This run uses the ASAP7 PDK with modified .lib files. The gates' delay, capacitance and power values were changed, so the results differ from those of the original ASAP7. The other PDK files (.lef, .gds, wire RC) are unchanged.

$ cat src/rtl/adapter_axi_stream_2_ppfifo.sv
// AXI Stream ingress adapter: packs accepted beats into one-hot ping-pong FIFO write buffers.
// Optional build macro ADAPTER_AXI_STREAM_2_PPFIFO_KEEP_FILTER_EN drops beats with tkeep==0.
module adapter_axi_stream_2_ppfifo #(
  parameter int DATA_WIDTH         = 32,
  parameter int STROBE_WIDTH       = DATA_WIDTH / 8,
  parameter int MAP_USER_TO_PPFIFO = 1,
  parameter int USER_COUNT         = 1
) (
  input  logic                             i_axi_clk,
  input  logic                             rst_n,
  input  logic [3:0]                       i_axi_user,
  input  logic [DATA_WIDTH-1:0]            i_axi_data,
  input  logic [STROBE_WIDTH-1:0]          i_axi_keep,
  input  logic                             i_axi_last,
  input  logic                             i_axi_valid,
  output logic                             o_axi_ready,
  input  logic [1:0]                       i_ppfifo_rdy,
  output logic [1:0]                       o_ppfifo_act,
  input  logic [23:0]                      i_ppfifo_size,
  output logic                             o_ppfifo_stb,
  output logic [DATA_WIDTH+USER_COUNT-1:0] o_ppfifo_data
);

  typedef enum logic [1:0] {IDLE, READY, RELEASE} state_t;

  state_t                           r_state, w_state_nxt;
  logic [1:0]                       r_act, w_act_nxt;
  logic [23:0]                      r_count, w_count_nxt;
  logic                             r_stb, w_stb_nxt;
  logic [DATA_WIDTH+USER_COUNT-1:0] r_data, w_data_nxt;
  logic                             w_ready, w_accept, w_write;
  logic [USER_COUNT-1:0]            w_user;
  logic [23:0]                      w_count_inc;
  logic                             w_unused;

  assign w_user = (MAP_USER_TO_PPFIFO != 0) ? i_axi_user[USER_COUNT-1:0] : '0;

  // Gated by rst_n so no handshake can complete on the edge that resets the buffer.
  assign w_ready     = rst_n && (r_state == READY) && (r_count < i_ppfifo_size);
  assign w_accept    = i_axi_valid && w_ready;
  assign w_count_inc = r_count + 24'd1;

`ifdef ADAPTER_AXI_STREAM_2_PPFIFO_KEEP_FILTER_EN
  assign w_write  = w_accept && (i_axi_keep != '0);
  assign w_unused = ^i_axi_user;
`else
  assign w_write  = w_accept;
  assign w_unused = ^{i_axi_keep, i_axi_user};
`endif

  always_comb begin
    w_state_nxt = r_state;
    w_act_nxt   = r_act;
    w_count_nxt = r_count;
    w_stb_nxt   = 1'b0;
    w_data_nxt  = r_data;
    case (r_state)
      IDLE: begin
        if ((r_act == 2'b00) && (i_ppfifo_rdy != 2'b00)) begin
          w_act_nxt   = i_ppfifo_rdy[0] ? 2'b01 : 2'b10;
          w_count_nxt = '0;
          w_state_nxt = READY;
        end
      end
      READY: begin
        if (r_count >= i_ppfifo_size) begin
          w_state_nxt = RELEASE;
        end else if (w_accept) begin
          if (w_write) begin
            w_stb_nxt   = 1'b1;
            w_data_nxt  = {w_user, i_axi_data};
            w_count_nxt = w_count_inc;
          end
          // act stays high through RELEASE so the final strobe lands inside the buffer.
          if (i_axi_last || (w_write && (w_count_inc >= i_ppfifo_size)))
            w_state_nxt = RELEASE;
        end
      end
      RELEASE: begin
        w_act_nxt   = 2'b00;
        w_state_nxt = IDLE;
      end
      default: begin
        w_act_nxt   = 2'b00;
        w_state_nxt = IDLE;
      end
    endcase
  end

  always_ff @(posedge i_axi_clk) begin
    if (!rst_n) begin
      r_state <= IDLE;
      r_act   <= 2'b00;
      r_count <= '0;
      r_stb   <= 1'b0;
      r_data  <= '0;
    end else begin
      r_state <= w_state_nxt;
      r_act   <= w_act_nxt;
      r_count <= w_count_nxt;
      r_stb   <= w_stb_nxt;
      r_data  <= w_data_nxt;
    end
  end

  assign o_axi_ready   = w_ready;
  assign o_ppfifo_act  = r_act;
  assign o_ppfifo_stb  = r_stb;
  assign o_ppfifo_data = r_data;

endmodule

$ cat config.mk
export PLATFORM = asap7
export DESIGN_NAME = adapter_axi_stream_2_ppfifo
export DESIGN_NICKNAME = d
export VERILOG_FILES = /design/src/rtl/adapter_axi_stream_2_ppfifo.sv
export SDC_FILE = /design/constraint.sdc
export NUM_CORES = 1
export LEC_CHECK = 0
export BC_NLDM_LIB_FILES = /design/modified/asap7sc7p5t_AO_RVT_FF_nldm_211120.lib /design/modified/asap7sc7p5t_INVBUF_RVT_FF_nldm_220122.lib /design/modified/asap7sc7p5t_OA_RVT_FF_nldm_211120.lib /design/modified/asap7sc7p5t_SIMPLE_RVT_FF_nldm_211120.lib /design/modified/asap7sc7p5t_SEQ_RVT_FF_nldm_220123.lib
export BUFFER_PORTS_ARGS = -buffer_cell BUFx4_ASAP7_75t_R
export CAP_MARGIN = 20
export CORE_AREA = 1 1 13.2 13.4
export CORNER = BC
export DETAILED_ROUTE_END_ITERATION = 12
export DIE_AREA = 0 0 14.2 14.4
export GPL_ROUTABILITY_DRIVEN = 0
export GPL_TIMING_DRIVEN = 0
export PLACE_DENSITY = 0.79
export SKIP_CTS_REPAIR_TIMING = 1
export SYNTH_ARGS = -nofsm -noshare
export SYNTH_HDL_FRONTEND = slang
export SYNTH_SLANG_ARGS = --single-unit
$ cat constraint.sdc
# times in ps, capacitances in fF
create_clock -name i_axi_clk -period 680 [get_ports i_axi_clk]
set_input_delay 34 -clock i_axi_clk [delete_from_list [all_inputs] [get_ports i_axi_clk]]
set_output_delay 34 -clock i_axi_clk [all_outputs]
set_load 1 [all_outputs]
$ cat asap7_excerpts/config.mk
# From asap7/config.mk (excerpt)
# A value set with ?= is a default, which the design's own settings replace.
export DONT_USE_CELLS          = *x1p*_ASAP7* *xp*_ASAP7*
export DONT_USE_CELLS          += SDF* ICG*
export IO_PLACER_H             ?= M4
export IO_PLACER_V             ?= M5
export PLACE_DENSITY ?= 0.60
export MIN_ROUTING_LAYER       ?= M2
export MIN_CLK_ROUTING_LAYER   ?= M4
export MAX_ROUTING_LAYER       ?= M7
$ cat asap7_excerpts/tech.lef
# From asap7/lef/asap7_tech_1x_201209.lef (excerpt)
LAYER M1
  TYPE ROUTING ;
  DIRECTION VERTICAL ;
  PITCH 0.036 ;
  WIDTH 0.018 ;
END M1
LAYER M2
  TYPE ROUTING ;
  DIRECTION HORIZONTAL ;
  WIDTH 0.018 ;
  PITCH 0.045 0.036 ;
END M2
LAYER M3
  TYPE ROUTING ;
  DIRECTION VERTICAL ;
  PITCH 0.036 ;
  WIDTH 0.018 ;
END M3
LAYER M4
  TYPE ROUTING ;
  DIRECTION HORIZONTAL ;
  PITCH 0.048 ;
  WIDTH 0.024 ;
END M4
LAYER M5
  TYPE ROUTING ;
  DIRECTION VERTICAL ;
  PITCH 0.048 ;
  WIDTH 0.024 ;
END M5
LAYER M6
  TYPE ROUTING ;
  DIRECTION HORIZONTAL ;
  PITCH 0.064 ;
  WIDTH 0.032 ;
END M6
LAYER M7
  TYPE ROUTING ;
  DIRECTION VERTICAL ;
  PITCH 0.064 ;
  WIDTH 0.032 ;
  TYPE ROUTING ;
  DIRECTION VERTICAL ;
END M7
# From asap7/lef/asap7sc7p5t_28_R_1x_220121a.lef (excerpt)
SITE asap7sc7p5t
  CLASS CORE ;
  SIZE 0.054 BY 0.270 ;
END asap7sc7p5t
$ cat asap7_excerpts/setRC.tcl
# From asap7/setRC.tcl (excerpt)
# kohm/um and fF/um, for estimates until the routed wires are extracted.
set_layer_rc -layer M2 -resistance 4.62311E-02 -capacitance 1.84542E-01
set_layer_rc -layer M3 -resistance 3.63251E-02 -capacitance 1.53955E-01
set_layer_rc -layer M4 -resistance 2.03083E-02 -capacitance 1.89434E-01
set_layer_rc -layer M5 -resistance 1.93005E-02 -capacitance 1.71593E-01
set_layer_rc -layer M6 -resistance 1.18619E-02 -capacitance 1.76146E-01
set_layer_rc -layer M7 -resistance 1.25311E-02 -capacitance 1.47030E-01
set_wire_rc -signal -resistance 3.23151E-02 -capacitance 1.73323E-01
set_wire_rc -clock -resistance 5.13971E-02 -capacitance 1.44549E-01
$ cat asap7_excerpts/modified/cells.lib
/* modified .lib (not the original values) */
/* Excerpt of the modified library that the flow read. Cells: for some kinds of gate, the type with
   the most instances after synthesis of the first run. It also covers part of the worst setup path
   after synthesis of the first run. Delay tables are given for some arcs of that path, cut to the
   rows and columns near its slews and loads. Where several tables fit an arc's edges, the slowest
   sets its delay; tables that set no delay on this path are left out. The other tables are samples,
   cut to their first index points. Units and nominal conditions, the same in each file, are given
   once. Other cells, attributes and tables are omitted. */
/* /design/modified/asap7sc7p5t_AO_RVT_FF_nldm_211120.lib (modified) */
library (asap7sc7p5t_AO_RVT_FF_nldm_211120) {
  delay_model : table_lookup;
  capacitive_load_unit (1,ff);
  leakage_power_unit : "1pW";
  time_unit : "1ps";
  voltage_unit : "1V";
  nom_voltage : 0.77;
  lu_table_template (delay_template_7x7_x1) {
    variable_1 : input_net_transition;
    variable_2 : total_output_net_capacitance;
  }
  power_lut_template (power_template_7x7_x1) {
    variable_1 : input_transition_time;
    variable_2 : total_output_net_capacitance;
  }
  cell (AO21x1_ASAP7_75t_R) {
    area : 0.08748;
    leakage_power () {
      value : 28.7053;
    }
    pin (Y) {
      direction : output;
      function : "(A1 * A2) + (B)";
      internal_power () {
        related_pin : "B";
        when : "(!A1 * !A2)";
        rise_power (power_template_7x7_x1) {
          index_1 ("5, 10, 20");
          index_2 ("0.72, 1.44, 2.88");
          values ( \
            "0.100896, 0.105643, 0.109759", \
            "0.0960514, 0.0999572, 0.104218", \
            "0.0932148, 0.0967553, 0.101255" \
          );
        }
      }
    }
    pin (A1) {
      direction : input;
      capacitance : 0.74401;
    }
    pin (A2) {
      direction : input;
      capacitance : 0.761008;
    }
    pin (B) {
      direction : input;
      capacitance : 0.761356;
    }
  }
  cell (AO221x2_ASAP7_75t_R) {
    area : 0.16038;
    pin (Y) {
      direction : output;
      function : "(A1 * A2) + (B1 * B2) + (C)";
      timing () {
        related_pin : "B1";
        timing_sense : positive_unate;
        timing_type : combinational;
        when : "(A1 * !A2 * B2 * !C)";
        cell_fall (delay_template_7x7_x1) {
          index_1 ("10, 20");
          index_2 ("1.44, 2.88, 5.76");
          values ( \
            "25.5915, 28.6068, 33.484", \
            "28.3975, 31.4129, 36.2773" \
          );
        }
      }
    }
    pin (A1) {
      direction : input;
      capacitance : 0.628733;
    }
    pin (A2) {
      direction : input;
      capacitance : 0.587315;
    }
    pin (B1) {
      direction : input;
      capacitance : 0.684755;
    }
    pin (B2) {
      direction : input;
      capacitance : 0.644557;
    }
    pin (C) {
      direction : input;
      capacitance : 0.640798;
    }
  }
}
/* /design/modified/asap7sc7p5t_INVBUF_RVT_FF_nldm_220122.lib (modified) */
library (asap7sc7p5t_INVBUF_RVT_FF_nldm_211120) {
  lu_table_template (delay_template_7x7_x1) {
    variable_1 : input_net_transition;
    variable_2 : total_output_net_capacitance;
  }
  cell (BUFx2_ASAP7_75t_R) {
    area : 0.0729;
    leakage_power () {
      value : 38.2706;
    }
    pin (Y) {
      direction : output;
      function : "A";
    }
    pin (A) {
      direction : input;
      capacitance : 0.779007;
    }
  }
  cell (BUFx3_ASAP7_75t_R) {
    area : 0.08748;
    pin (Y) {
      direction : output;
      function : "A";
      timing () {
        related_pin : "A";
        timing_sense : positive_unate;
        timing_type : combinational;
        cell_fall (delay_template_7x7_x1) {
          index_1 ("10, 20, 40");
          index_2 ("5.76, 11.52, 23.04");
          values ( \
            "16.6616, 21.0772, 29.4399", \
            "19.5003, 23.9277, 32.2837", \
            "23.9463, 28.4608, 36.8565" \
          );
        }
      }
    }
    pin (A) {
      direction : input;
      capacitance : 0.936243;
    }
  }
  cell (INVx1_ASAP7_75t_R) {
    area : 0.04374;
    leakage_power () {
      value : 18.9174;
    }
    pin (Y) {
      direction : output;
      function : "!A";
      timing () {
        related_pin : "A";
        timing_sense : negative_unate;
        timing_type : combinational;
        cell_rise (delay_template_7x7_x1) {
          index_1 ("5, 10");
          index_2 ("0.72, 1.44");
          values ( \
            "7.10432, 9.80565", \
            "9.12604, 12.1059" \
          );
        }
      }
    }
    pin (A) {
      direction : input;
      capacitance : 0.799948;
    }
  }
}
/* /design/modified/asap7sc7p5t_OA_RVT_FF_nldm_211120.lib (modified) */
library (asap7sc7p5t_OA_RVT_FF_nldm_211120) {
  lu_table_template (delay_template_7x7_x1) {
    variable_1 : input_net_transition;
    variable_2 : total_output_net_capacitance;
  }
  cell (OA211x2_ASAP7_75t_R) {
    area : 0.11664;
    pin (Y) {
      direction : output;
      function : "(A1 * B * C) + (A2 * B * C)";
      timing () {
        related_pin : "A2";
        timing_sense : positive_unate;
        timing_type : combinational;
        cell_fall (delay_template_7x7_x1) {
          index_1 ("5, 10");
          index_2 ("1.44, 2.88, 5.76");
          values ( \
            "17.1417, 19.2955, 22.7957", \
            "18.1393, 20.2846, 23.7894" \
          );
        }
      }
    }
    pin (A1) {
      direction : input;
      capacitance : 0.600694;
    }
    pin (A2) {
      direction : input;
      capacitance : 0.633165;
    }
    pin (B) {
      direction : input;
      capacitance : 0.485089;
    }
    pin (C) {
      direction : input;
      capacitance : 0.49646;
    }
  }
  cell (OA21x2_ASAP7_75t_R) {
    area : 0.10206;
    leakage_power () {
      value : 82.8751;
    }
    pin (Y) {
      direction : output;
      function : "(A1 * B) + (A2 * B)";
    }
    pin (A1) {
      direction : input;
      capacitance : 0.686376;
    }
    pin (A2) {
      direction : input;
      capacitance : 0.719824;
    }
    pin (B) {
      direction : input;
      capacitance : 0.706316;
    }
  }
}
/* /design/modified/asap7sc7p5t_SIMPLE_RVT_FF_nldm_211120.lib (modified) */
library (asap7sc7p5t_SIMPLE_RVT_FF_nldm_250407) {
  lu_table_template (delay_template_7x7) {
    variable_1 : input_net_transition;
    variable_2 : total_output_net_capacitance;
  }
  power_lut_template (power_template_7x7) {
    variable_1 : input_transition_time;
    variable_2 : total_output_net_capacitance;
  }
  cell (AND3x1_ASAP7_75t_R) {
    area : 0.08748;
    cell_leakage_power : 30.9515;
    leakage_power () {
      value : 30.9515;
    }
    pin (Y) {
      direction : output;
      function : "(A * B * C)";
      timing () {
        related_pin : "A";
        timing_sense : positive_unate;
        timing_type : combinational;
        cell_rise (delay_template_7x7) {
          index_1 ("5, 10");
          index_2 ("0.72, 1.44");
          values ( \
            "21.6464, 25.1645", \
            "23.3721, 26.8707" \
          );
        }
      }
      internal_power () {
        related_pin : "C";
        rise_power (power_template_7x7) {
          index_1 ("5, 10, 20");
          index_2 ("0.72, 1.44, 2.88");
          values ( \
            "0.456277, 0.468668, 0.483621", \
            "0.442823, 0.455081, 0.47008", \
            "0.43034, 0.438359, 0.45172" \
          );
        }
      }
    }
    pin (A) {
      direction : input;
      capacitance : 0.816653;
    }
    pin (B) {
      direction : input;
      capacitance : 0.765559;
    }
    pin (C) {
      direction : input;
      capacitance : 0.806771;
    }
  }
  cell (MAJx2_ASAP7_75t_R) {
    area : 0.13122;
    cell_leakage_power : 55.6009;
    leakage_power () {
      value : 55.6009;
    }
    pin (Y) {
      direction : output;
      function : "(A * B) + (A * C) + (B * C)";
      timing () {
        related_pin : "A";
        timing_sense : positive_unate;
        timing_type : combinational;
        cell_rise (delay_template_7x7) {
          index_1 ("5, 10");
          index_2 ("1.44, 2.88, 5.76");
          values ( \
            "12.3919, 14.3091, 17.5888", \
            "13.4689, 15.3831, 18.6549" \
          );
        }
      }
    }
    pin (A) {
      direction : input;
      capacitance : 0.765703;
    }
    pin (B) {
      direction : input;
      capacitance : 1.45081;
    }
    pin (C) {
      direction : input;
      capacitance : 1.24939;
    }
  }
  cell (NAND2x1_ASAP7_75t_R) {
    area : 0.08748;
    cell_leakage_power : 32.8603;
    leakage_power () {
      value : 32.8603;
    }
    pin (Y) {
      direction : output;
      function : "(!A) + (!B)";
      timing () {
        related_pin : "A";
        timing_sense : negative_unate;
        timing_type : combinational;
        cell_rise (delay_template_7x7) {
          index_1 ("5, 10, 20");
          index_2 ("0.72, 1.44");
          values ( \
            "8.37534, 10.5378", \
            "10.1455, 12.3209", \
            "13.2778, 15.8662" \
          );
        }
      }
    }
    pin (A) {
      direction : input;
      capacitance : 1.13293;
    }
    pin (B) {
      direction : input;
      capacitance : 1.13458;
    }
  }
  cell (NOR2x1_ASAP7_75t_R) {
    area : 0.08748;
    cell_leakage_power : 26.1476;
    leakage_power () {
      value : 26.1476;
    }
    pin (Y) {
      direction : output;
      function : "(!A * !B)";
    }
    pin (A) {
      direction : input;
      capacitance : 1.1657;
    }
    pin (B) {
      direction : input;
      capacitance : 1.18148;
    }
  }
  cell (NOR3x1_ASAP7_75t_R) {
    area : 0.16038;
    pin (Y) {
      direction : output;
      function : "(!A * !B * !C)";
      timing () {
        related_pin : "B";
        timing_sense : negative_unate;
        timing_type : combinational;
        cell_fall (delay_template_7x7) {
          index_1 ("20, 40, 80");
          index_2 ("0.72, 1.44");
          values ( \
            "12.9082, 15.1499", \
            "16.5835, 19.438", \
            "21.6198, 25.4004" \
          );
        }
      }
    }
    pin (A) {
      direction : input;
      capacitance : 1.5357;
    }
    pin (B) {
      direction : input;
      capacitance : 1.49424;
    }
    pin (C) {
      direction : input;
      capacitance : 1.4522;
    }
  }
  cell (OR2x2_ASAP7_75t_R) {
    area : 0.08748;
    cell_leakage_power : 79.0313;
    leakage_power () {
      value : 79.0313;
    }
    pin (Y) {
      direction : output;
      function : "(A) + (B)";
    }
    pin (A) {
      direction : input;
      capacitance : 0.620049;
    }
    pin (B) {
      direction : input;
      capacitance : 0.617805;
    }
  }
  cell (OR3x1_ASAP7_75t_R) {
    area : 0.08748;
    pin (Y) {
      direction : output;
      function : "(A) + (B) + (C)";
      timing () {
        related_pin : "A";
        timing_sense : positive_unate;
        timing_type : combinational;
        cell_fall (delay_template_7x7) {
          index_1 ("5, 10, 20");
          index_2 ("0.72, 1.44, 2.88");
          values ( \
            "20.339, 23.2368, 28.0428", \
            "21.7306, 24.6175, 29.4308", \
            "24.9493, 27.8338, 32.6474" \
          );
        }
      }
    }
    pin (A) {
      direction : input;
      capacitance : 0.705991;
    }
    pin (B) {
      direction : input;
      capacitance : 0.662242;
    }
    pin (C) {
      direction : input;
      capacitance : 0.697969;
    }
  }
  cell (XNOR2x2_ASAP7_75t_R) {
    area : 0.16038;
    cell_leakage_power : 83.3571;
    leakage_power () {
      value : 83.3571;
    }
    pin (Y) {
      direction : output;
      function : "(A * B) + (!A * !B)";
      timing () {
        related_pin : "A";
        timing_sense : non_unate;
        timing_type : combinational;
        cell_rise (delay_template_7x7) {
          index_1 ("5, 10");
          index_2 ("1.44, 2.88, 5.76");
          values ( \
            "25.5044, 28.2933, 33.3004", \
            "26.9256, 29.7211, 34.7231" \
          );
        }
      }
    }
    pin (A) {
      direction : input;
      capacitance : 1.4502;
    }
    pin (B) {
      direction : input;
      capacitance : 1.35922;
    }
  }
}
/* /design/modified/asap7sc7p5t_SEQ_RVT_FF_nldm_220123.lib (modified) */
library (asap7sc7p5t_SEQ_RVT_FF_nldm_220123) {
  lu_table_template (delay_template_7x7) {
    variable_1 : input_net_transition;
    variable_2 : total_output_net_capacitance;
  }
  power_lut_template (passive_power_template_7x1) {
    variable_1 : input_transition_time;
  }
  cell (DFFHQNx1_ASAP7_75t_R) {
    area : 0.2916;
    leakage_power () {
      value : 114.53;
    }
    pin (QN) {
      direction : output;
      function : "IQN";
      timing () {
        related_pin : "CLK";
        timing_sense : non_unate;
        timing_type : rising_edge;
        cell_fall (delay_template_7x7) {
          index_1 ("5, 10");
          index_2 ("2.88, 5.76, 11.52");
          values ( \
            "38.6559, 46.8957, 60.6389", \
            "40.0784, 48.3172, 62.0467" \
          );
        }
      }
    }
    pin (CLK) {
      direction : input;
      capacitance : 0.558551;
      internal_power () {
        when : "(!D * !QN)";
        fall_power (passive_power_template_7x1) {
          index_1 ("5, 10");
          values ( \
            "0.518256, 0.514073" \
          );
        }
      }
    }
    pin (D) {
      direction : input;
      capacitance : 0.664844;
    }
    ff (IQN,IQNN) {
      clocked_on : "CLK";
      next_state : "!D";
    }
  }
}
The following results are with the modified .lib, not the original.
Cells and area after synthesis of the first run, for the excerpt's cell types
{"lib_cell": "INVx1", "n": 65, "area_um2": 2.843}
{"lib_cell": "DFFHQNx1", "n": 62, "area_um2": 18.079}
{"lib_cell": "AO21x1", "n": 58, "area_um2": 5.074}
{"lib_cell": "AND3x1", "n": 56, "area_um2": 4.899}
{"lib_cell": "OA21x2", "n": 29, "area_um2": 2.960}
{"lib_cell": "NOR2x1", "n": 29, "area_um2": 2.537}
{"lib_cell": "BUFx2", "n": 26, "area_um2": 1.895}
{"lib_cell": "XNOR2x2", "n": 23, "area_um2": 3.689}
{"lib_cell": "OR2x2", "n": 17, "area_um2": 1.487}
{"lib_cell": "OR3x1", "n": 15, "area_um2": 1.312}
{"lib_cell": "NOR3x1", "n": 10, "area_um2": 1.604}
{"lib_cell": "OA211x2", "n": 10, "area_um2": 1.166}
{"lib_cell": "NAND2x1", "n": 10, "area_um2": 0.875}
{"lib_cell": "MAJx2", "n": 7, "area_um2": 0.919}
{"lib_cell": "BUFx3", "n": 2, "area_um2": 0.175}
{"lib_cell": "AO221x2", "n": 1, "area_um2": 0.160}
{"lib_cell": "other types (32)", "n": 125, "area_um2": 15.571}
{"lib_cell": "total", "n": 545, "area_um2": 65.246}

Cell delays on the worst setup path before layout of the first run
No wires, ideal clock.
{"block": "synth_path_start", "kind": "reg-to-reg", "launch_clock_arrival_ps": 0.0}
{"lib_cell": "DFFHQNx1", "pins": "CLK to QN", "edges": "rise to fall", "input_transition_ps": 0.0, "output_load_fF": 6.59, "arc_delay_ps": 47.5}
{"lib_cell": "OR4x1", "pins": "C to Y", "edges": "fall to fall", "input_transition_ps": 39.1, "output_load_fF": 0.94, "arc_delay_ps": 35.5}
{"lib_cell": "BUFx3", "pins": "A to Y", "edges": "fall to fall", "input_transition_ps": 13.1, "output_load_fF": 6.19, "arc_delay_ps": 17.9}
{"lib_cell": "OR4x2", "pins": "C to Y", "edges": "fall to fall", "input_transition_ps": 12.4, "output_load_fF": 2.56, "arc_delay_ps": 39.6}
{"lib_cell": "NOR2x1", "pins": "B to Y", "edges": "fall to rise", "input_transition_ps": 17.3, "output_load_fF": 7.58, "arc_delay_ps": 28.8}
{"lib_cell": "NOR3x1", "pins": "B to Y", "edges": "rise to fall", "input_transition_ps": 49.2, "output_load_fF": 0.56, "arc_delay_ps": 17.1}
{"lib_cell": "OR5x1", "pins": "B to Y", "edges": "fall to fall", "input_transition_ps": 17.3, "output_load_fF": 1.32, "arc_delay_ps": 37.0}
{"lib_cell": "OR3x1", "pins": "A to Y", "edges": "fall to fall", "input_transition_ps": 16.6, "output_load_fF": 0.63, "arc_delay_ps": 23.5}
{"lib_cell": "OA211x2", "pins": "A2 to Y", "edges": "fall to fall", "input_transition_ps": 9.3, "output_load_fF": 0.70, "arc_delay_ps": 16.9}
{"lib_cell": "OR3x1", "pins": "A to Y", "edges": "fall to fall", "input_transition_ps": 7.2, "output_load_fF": 1.86, "arc_delay_ps": 25.3}
{"lib_cell": "AO221x2", "pins": "B1 to Y", "edges": "fall to fall", "input_transition_ps": 15.9, "output_load_fF": 0.66, "arc_delay_ps": 25.6}
{"block": "synth_path_end", "t_arrival_ps": 314.5, "t_required_ps": 671.2, "slack_ps": 356.7}

The following results are with the modified .lib, not the original.
==> results of run 1 <==
[synthesized netlist by cell type, drive strengths merged (12+ instances only)]
master | n | share of area
AND2 | 18 | 0.024
AND3 | 56 | 0.075
AO21 | 59 | 0.079
BUF | 37 | 0.054
DFFHQN | 62 | 0.28
INV | 67 | 0.046
NOR2 | 29 | 0.039
OA21 | 29 | 0.045
OAI21 | 12 | 0.021
OR2 | 19 | 0.027
OR3 | 18 | 0.025
OR4 | 15 | 0.024
XNOR2 | 24 | 0.059
[layout make-up]
type	instances	area, µm²
inverter	67	2.97
multi-input combinational	379	40.7
fill	752	68.0
sequential	62	18.1
clock buffer	12	1.49
clock inverter	4	0.306
buffer	37	3.50
tap	90	2.62
timing repair buffer	98	10.0
[worst paths after layout]
kind | endpoint | slack [ps]
max | o_axi_ready | 312
min | o_ppfifo_data[24]$_SDFFE_PN0P_ | 6
max reg2reg | r_state[0]$_SDFFE_PN0P_ | 333
min reg2reg | o_ppfifo_act[0]$_SDFFE_PN0P_ | 56
[stage by stage]
stage | utilization | instances | setup WS, ps | hold WS (ps)
5_1_grt | 0.540 | 749 | 306 | 3.88
3_3_place_gp | 0.528 | 733 | 336 | 53.4
3_5_place_dp | 0.528 | 733 | 334 | 55.1
6_report | 0.540 | 749 | 312 | 6.09
4_1_cts | 0.540 | 749 | 314 | 5.66
2_1_floorplan | - | 545 | 357 | 38.7
[worst reg2reg max path: stages (launching register included)]
cell,delay [ps]
DFFHQNx1_ASAP7_75t_R,55
OR4x1_ASAP7_75t_R,41
BUFx6f_ASAP7_75t_R,19
OR2x6_ASAP7_75t_R,28
BUFx12f_ASAP7_75t_R,14
NOR2x1_ASAP7_75t_R,30
NOR3x1_ASAP7_75t_R,20
OR5x1_ASAP7_75t_R,40
OR3x1_ASAP7_75t_R,25
OA211x2_ASAP7_75t_R,19
OR3x1_ASAP7_75t_R,28
AO221x2_ASAP7_75t_R,27
[state kept, by name, summed over array words and instances, names as in the netlist]
register       flops
o_ppfifo_act       2
o_ppfifo_data     33
r_state            2
r_count           24
o_ppfifo_stb       1
[cells by family (layout without fill, tap and decap cells)]
kind of cell | Yosys count | after routing | share of synthesized area
AOI/OAI and AO/OA | 151 | 151 | 0.257
buffers and inverters | 104 | 218 | 0.0992
DFF | 62 | 62 | 0.277
xor gates and xnor gates | 29 | 29 | 0.0715
adders and majority gates | 7 | 7 | 0.0141
and+or+nand+nor | 192 | 192 | 0.282
[power groups by stage]
stage               clock network [W]  logic (W)  registers (W)
detailed placement                  0   0.000179       0.000129
CTS                          0.000114   0.000179       0.000125
floorplan                           0   0.000125       0.000128
global placement                    0   0.000177       0.000129
finish                       0.000114   0.000179       0.000125
global route                 0.000118   0.000186       0.000126
[layer usage]
metal  global-route usage  wire, µm  vias to the layer above
M5                 0.0376        90                        0
M6                      0         0                        0
M4                 0.0243       119                       91
M7                      0         0                        -
M3                  0.191       758                      330
M2                  0.192       541                     2855
M1                      -         -                     2130
==> summary.md, run 1 <==
| Metric | Value |
|---|---|
| Result of the run | finished, final reports clean |
| Family of cells with the greatest summed delay on the critical path | simple AND/OR/NAND/NOR gates |
| Most repeated library cell on the critical path | AO21x1_ASAP7_75t_R |
| Type of the setup path with the least slack | reg2out |
| Post-Route Skew | roughly 2.7 ps |
| Power density of the placed cells | 5250 nW/µm² |
| Floorplan core area | around 150 µm² |
| Net Sw Frac | 0.402 |
| Syn Inst Count | around 550 |
| Clock net sink count | 62 |
| Post-detailed-route via-to-cell ratio | 7.22 |
| Ports | 107 |
| Worst ir drop on vdd | 1620 µV |
| Hold_sp | i_axi_data[24] |
| Number of maximum-capacitance constraint violations | 0 |
| # port buffers | 98 |
| Internal | approximately 0.00025 W |
| Initial cell density of the core | 0.442 |
| Final clock period utilization by the worst path | 0.541 |
| First element of the critical path | r_count[15]$_SDFFE_PN0P_ |
| Primary flip-flop cell chosen by synthesis mapping | DFFHQNx1_ASAP7_75t_R |
| Diode count | 0 |
| Relative slew margins | 0.645 |
| Worst reg-to-reg path cell count | 11 |
| Hold Vio Cnt, Final | 0 |
| Overflow after GRT | 0 |
| P&R area growth vs syn | 22.1% |
| Unrepaired setup endpoints after global routing | no |
| Number of unique standard cell types used by synthesis | 48 |
| Share of flip-flops with an asynchronous set or reset | 0 |
| CP Buf/Inv Count | 1 |
| Slew Viols, Final | 0 |
| Part of the Yosys area used for sequential elements | 0.277 |
| Sum of net half-perimeters after detailed placement | 1.18 mm |
| Num CTS Buffers | 9 |
| GRT Resource Usage Total | 0.0916 |
| Post-Syn Area per Cell | 0.120 µm² |
| Global-route wire length before repair | 2.42 mm |
| Part of the total power dissipated in combinational logic | 0.429 |
| Worst hold path stage count | 2 |
| Summed instance area of the synthesized netlist | approximately 65 µm² |
| Via count | 5406 |
| Largest net degree at the start of global routing | 12 |
| Clock Power Share | 0.272 |
| 1st-iter DRT viols | 73 |
| Class of the tightest hold or removal check | in2reg |
| Post-layout net count | between 700 and 800 |
| Crit Reg-Reg Startpoint | r_count[0]$_SDFFE_PN0P_ |
| Sw power | 0.000168 W |
| Endpoint class of the critical path | output pin |
| Die Wd | 14.2 µm |
| Syn Nets | 615 |
| Cell area after layout | ~80 µm² |
| Lkg Pwr | approximately 31 nW |
| CTS H-Tree Depth | 3 |
| Die Footprint | a little over 200 µm² |
| Overall routed net length | 1.51 mm |
| Worst path depth | 8 |
| TritonCTS clock tree | built |
| Setup TNS after final layout | 0 ps |
| Number of synthesized register bits | 62 |
| Antenna viol nets, final | 0 |
| Final period demand of the worst path | ~370 ps |
| Floorplan row count | 45 |
| Wire per inst | 2.02 µm |
| Maximum fanout encountered on the critical timing path | 6 |
| Nature of the critical path startpoint | flip-flop |
| Arrival time at the worst endpoint | approximately 330 ps |
| Root Buffer Master | BUFx4_ASAP7_75t_R |
| Final setup violating endpoints | 0 |
| Post-place instance area | 77.9 µm² |
| Transition at the pin with the smallest max-transition slack | 114 ps |
| Via count of the first global-routing pass | roughly 5.2k |
| Required time of the critical path | between 600 and 700 ps |
| Sequential share of power | 0.300 |
| Most common cell after layout, fill and taps aside | BUFx4_ASAP7_75t_R |
| Clk slew on worst S/H paths | 17 ps |
| Maximum count of clock buffers along a single path | 2 |
| Die Span Y | ~14 µm |
| Number of detailed-routing iterations run before antenna repair | 4 |
| Later-pin clock latency in the skew report | 45 ps |
| Detailed-route DRC error count | 0 |
| Overall power consumption | 0.000418 W |
| Proportion of layout cells with a drive suffix above 1 | 0.432 |
| List of cells traversed by the critical path | XNOR2x2, OR5x1, OR4x1, AO21x1, AO21x1, OA211x2, AND2x2, BUFx4 |
| Crit-path slowest cell | DFFHQNx1_ASAP7_75t_R |
| Stage delay of the slowest cell on the critical path | between 50 and 60 ps |
| Commonest cells after routing, fill and taps aside | BUFx4_ASAP7_75t_R (107), INVx1_ASAP7_75t_R (65), DFFHQNx1_ASAP7_75t_R (62) |
| F_max | around 2.7 GHz |
| Count of yosys warnings during synthesis | 1 |
(Power assumes the default switching activity.)
==> run 2, diff against run 1 <==
--- a/config.mk
+++ b/config.mk
@@ -5,16 +5,17 @@
 export SDC_FILE = /design/constraint.sdc
 export NUM_CORES = 1
 export LEC_CHECK = 0
+export ABC_AREA = 1
 export BC_NLDM_LIB_FILES = /design/modified/asap7sc7p5t_AO_RVT_FF_nldm_211120.lib /design/modified/asap7sc7p5t_INVBUF_RVT_FF_nldm_220122.lib /design/modified/asap7sc7p5t_OA_RVT_FF_nldm_211120.lib /design/modified/asap7sc7p5t_SIMPLE_RVT_FF_nldm_211120.lib /design/modified/asap7sc7p5t_SEQ_RVT_FF_nldm_220123.lib
 export BUFFER_PORTS_ARGS = -buffer_cell BUFx4_ASAP7_75t_R
 export CAP_MARGIN = 20
-export CORE_AREA = 1 1 13.2 13.4
+export CORE_AREA = 1 1 13.8 14
 export CORNER = BC
 export DETAILED_ROUTE_END_ITERATION = 12
-export DIE_AREA = 0 0 14.2 14.4
+export DIE_AREA = 0 0 14.8 15
 export GPL_ROUTABILITY_DRIVEN = 0
 export GPL_TIMING_DRIVEN = 0
-export PLACE_DENSITY = 0.79
+export PLACE_DENSITY = 0.81
 export SKIP_CTS_REPAIR_TIMING = 1
 export SYNTH_ARGS = -nofsm -noshare
 export SYNTH_HDL_FRONTEND = slang
==> constraint.sdc (replaced) <==
# times in ps, capacitances in fF
create_clock -name i_axi_clk -period 334 [get_ports i_axi_clk]
set_input_delay 16.7 -clock i_axi_clk [delete_from_list [all_inputs] [get_ports i_axi_clk]]
set_output_delay 16.7 -clock i_axi_clk [all_outputs]
set_load 1 [all_outputs]
The following results are with the modified .lib, not the original.
==> summary.md, run 2 <==
| Metric | Value |
|---|---|
| Clk slew on worst S/H paths | 15 ps (-2 ps) |
| CTS H-Tree Depth | 3 (unchanged) |
| Hold Vio Cnt, Final | 0 (unchanged) |
| Overflow after GRT | 0 (unchanged) |
| Die Span Y | 15 µm (+4.2%) |
| Commonest cells in the netlist | OA21x2_ASAP7_75t_R (130), INVx1_ASAP7_75t_R (118), NOR2x1_ASAP7_75t_R (66) |
| Power density of the placed cells | 13300 nW/µm² (+150%) |
| Syn Inst Count | 631 (+16%) |
| Number of filler cells placed in the layout | 846 (+13%) |
| Type of the setup path with the least slack | reg2reg |
| Syn Nets | 701 (+14%) |
| Maximum count of clock buffers along a single path | 2 (unchanged) |
| Maximum fanout encountered on the critical timing path | 8 (+2) |
| Unrepaired setup endpoints after global routing | no |
| Primary flip-flop cell chosen by synthesis mapping | DFFHQNx1_ASAP7_75t_R |
| P&R area growth vs syn | 23.1% |
| Multi-input gate area in the final layout | 46.6 µm² (+14%) |
| Overall routed net length | 1.53 mm (+1.2%) |
| Setup TNS after final layout | 0 ps (unchanged) |
| Lkg Pwr | 33.1 nW (+5.5%) |
| M4 wire length | 199 µm (+67%) |
| Relative slew margins | 0.758 (+0.112) |
| Cell types with the largest area share after synthesis | DFFHQNx1_ASAP7_75t_R (25%), OA21x2_ASAP7_75t_R (18%), NOR2x1_ASAP7_75t_R (8.0%), INVx1_ASAP7_75t_R (7.2%), NAND2x1_ASAP7_75t_R (7.2%) |
| GRT Resource Usage Total | 0.0846 (-0.00693) |
| # port buffers | 99 (+1.0%) |
| Summed instance area of the synthesized netlist | 71.9 µm² (+10%) |
| Number of maximum-capacitance constraint violations | 0 (unchanged) |
| Routed M2 length | 581 µm (+7.4%) |
| Post-Syn Area per Cell | 0.114 µm² (-4.9%) |
| Slew Viols, Final | 0 (unchanged) |
| R2r endpoint | r_state[0]$_SDFFE_PN0P_ |
| Part of the Yosys area used for sequential elements | 0.252 (-0.0255) |
| Die Footprint | 222 µm² (+8.6%) |
| Result of the run | finished, final reports clean |
| Commonest cells after routing, fill and taps aside | OA21x2_ASAP7_75t_R (130), INVx1_ASAP7_75t_R (118), BUFx4_ASAP7_75t_R (108) |
| Via count of the first global-routing pass | 5005 (-3.1%) |
| Worst reg2reg setup slack | 16 ps (-318 ps) |
| Max FFs per register | 33 (unchanged) |
| Antenna viol nets, final | 0 (unchanged) |
| Final period demand of the worst path | around 320 ps |
| Later-pin clock latency in the skew report | 45 ps (about the same) |
| Clock net sink count | 62 (unchanged) |
| Post-Route Skew | 3.44 ps (+0.688 ps) |
| Class of the tightest hold or removal check | in2reg |
| Detailed-routed wire length on M3 | 708 µm (-6.6%) |
| Wire per inst | 1.75 µm (-13%) |
| Last element of the critical path | r_state[0]$_SDFFE_PN0P_ |
| Global-route wire length before repair | 2.39 mm (-1.2%) |
| Most frequent cell after synthesis | OA21x2_ASAP7_75t_R |
| Diode count | 0 (unchanged) |
| Most common cell after layout, fill and taps aside | OA21x2_ASAP7_75t_R |
| Sum of net half-perimeters after detailed placement | 1.20 mm (+2.4%) |
| Initial cell density of the core | 0.444 (+0.00240) |
| Utilization of the core after routing | 0.547 (+0.00741) |
| Die Wd | 14.8 µm (+4.2%) |
| Post-layout net count | 844 (+17%) |
| Final clock period utilization by the worst path | 0.953 |
| Floorplan core area | 162 µm² (+9.6%) |
| Crit Reg-Reg Startpoint | r_count[5]$_SDFFE_PN0P_ |
| Endpoint class of the critical path | flip-flop |
| Number of detailed-routing iterations run before antenna repair | 3 (-1) |
| Num CTS Buffers | 9 (unchanged) |
| Worst reg-to-reg path cell count | 14 (+3) |
| Post-detailed-route via-to-cell ratio | 6.34 (-12%) |
| Share of flip-flops with an asynchronous set or reset | 0 (unchanged) |
| Number of unique standard cell types used by synthesis | 32 (-33%) |
| Top Metal Used | M5 |
| 1st-iter DRT viols | 73 (unchanged) |
| Final setup violating endpoints | 0 (unchanged) |
| Arrival time at the worst endpoint | 352 ps (+18 ps) |
| Register area | 18.1 µm² (unchanged) |
| Largest net degree at the start of global routing | 11 (-1) |
| Floorplan row count | 47 (+4.4%) |
| Count of yosys warnings during synthesis | 1 (unchanged) |
| Proportion of layout cells with a drive suffix above 1 | 0.471 (+0.0386) |
| Via count | 5526 (+2.2%) |
| TritonCTS clock tree | built |
| Transition at the pin with the smallest max-transition slack | 77.6 ps (-36.0 ps) |
| Cell type contributing the most total cell area after synthesis | DFFHQNx1_ASAP7_75t_R |
| Nature of the critical path startpoint | flip-flop |
| Worst ir drop on vdd | 2940 µV (+81%) |
| Required time of the critical path | 368 ps (-278 ps) |
| F_max | approximately 3.1 GHz |
| Ports | 107 (unchanged) |
| Number of synthesized register bits | 62 (unchanged) |
| Share of the synthesized area in the top cell type | 0.252 (-0.0255) |
| First element of the critical path | r_count[5]$_SDFFE_PN0P_ |
| Root Buffer Master | BUFx4_ASAP7_75t_R |
| Detailed-route DRC error count | 0 (unchanged) |
[run 2: cell types whose count changed after synthesis, sizes merged, moves of 15 or more]
cell,before,now
OA21,29,130
NAND2,11,70
INV,67,122
AO21,59,10
AND3,56,8
NOR2,29,71
OAI21,12,39
XNOR2,24,7
AND2,18,2
OR3,18,2
BUF,37,22
OR2,19,4
[run 2: logic make-up after synthesis]
| family | count (synthesis) | synth area share |
|---|---|---|
| xor gates and xnor gates | 11 | 0.0245 |
| and+or+nand+nor | 189 | 0.281 |
| adders and majority gates | 13 | 0.0237 |
| AOI/OAI and AO/OA | 212 | 0.319 |
| buffers and inverters | 144 | 0.100 |
| DFF | 62 | 0.252 |
[run 2: how the worst min path moves through the flow]
| stage | start | end | depth (start not counted) |
|---|---|---|---|
| finish | i_axi_data[17] | o_ppfifo_data[17]$_SDFFE_PN0P_ | 4 |
| global route | i_axi_data[9] | o_ppfifo_data[9]$_SDFFE_PN0P_ | 4 |
| CTS | i_axi_data[7] | o_ppfifo_data[7]$_SDFFE_PN0P_ | 3 |
| detailed placement | i_axi_data[4] | o_ppfifo_data[4]$_SDFFE_PN0P_ | 3 |
| global placement | i_axi_data[19] | o_ppfifo_data[19]$_SDFFE_PN0P_ | 3 |
| floorplan | i_axi_data[5] | o_ppfifo_data[5]$_SDFFE_PN0P_ | 2 |
[run 2: power breakdown]
| group | internal (W) | switching, W |
|---|---|---|
| clock | 0.0000793 | 0.000108 |
| sequential | 0.000260 | 0.0000719 |
| combinational | 0.000326 | 0.000336 |
[run 2: final cells by class]
class,count,share of cell area
plain buffers,22,0.0204
clock buffers,13,0.0145
clock inverters,1,0.000824
inverters,122,0.0610
multi-input cells,425,0.527
flip-flops and latches,62,0.204
well taps,94,0.0310
repair buffers,132,0.141
[run 2: stage by stage]
step / power (W) / area, µm² / setup WS, ps / std cells / hold slack [ps]
global route: 0.00123 / 88.5 / 0.576 / 871 / 2.66
floorplan: 0.000880 / 71.9 / 44.5 / 631 / 27.1
detailed placement: 0.000992 / 84.7 / 16.6 / 824 / 42.8
CTS: 0.00118 / 86.1 / 13.7 / 838 / -6.32
global placement: 0.000989 / 84.7 / 17.4 / 824 / 42.6
finish: 0.00118 / 88.5 / 15.7 / 871 / 5.52
[run 2: worst max-delay path, stage by stage, from the launching register on]
cell	delay, ps
DFFHQNx1_ASAP7_75t_R	56
NOR2x2_ASAP7_75t_R	20
NAND2x2_ASAP7_75t_R	34
NOR2x2_ASAP7_75t_R	33
NAND2x2_ASAP7_75t_R	27
OAI21x1_ASAP7_75t_R	14
NAND2x1_ASAP7_75t_R	20
NOR2x1_ASAP7_75t_R	13
OAI22x1_ASAP7_75t_R	12
NOR2x1_ASAP7_75t_R	14
AOI21x1_ASAP7_75t_R	14
NOR2x1_ASAP7_75t_R	14
OAI21x1_ASAP7_75t_R	12
NAND2x1_ASAP7_75t_R	10
AOI21x1_ASAP7_75t_R	10
[run 2: routing by layer]
layer | vias to the layer above | global-route usage
M7 | - | 0
M4 | 51 | 0.0497
M2 | 2865 | 0.188
M1 | 2321 | -
M6 | 0 | 0
M3 | 289 | 0.156
M5 | 0 | 0.0230
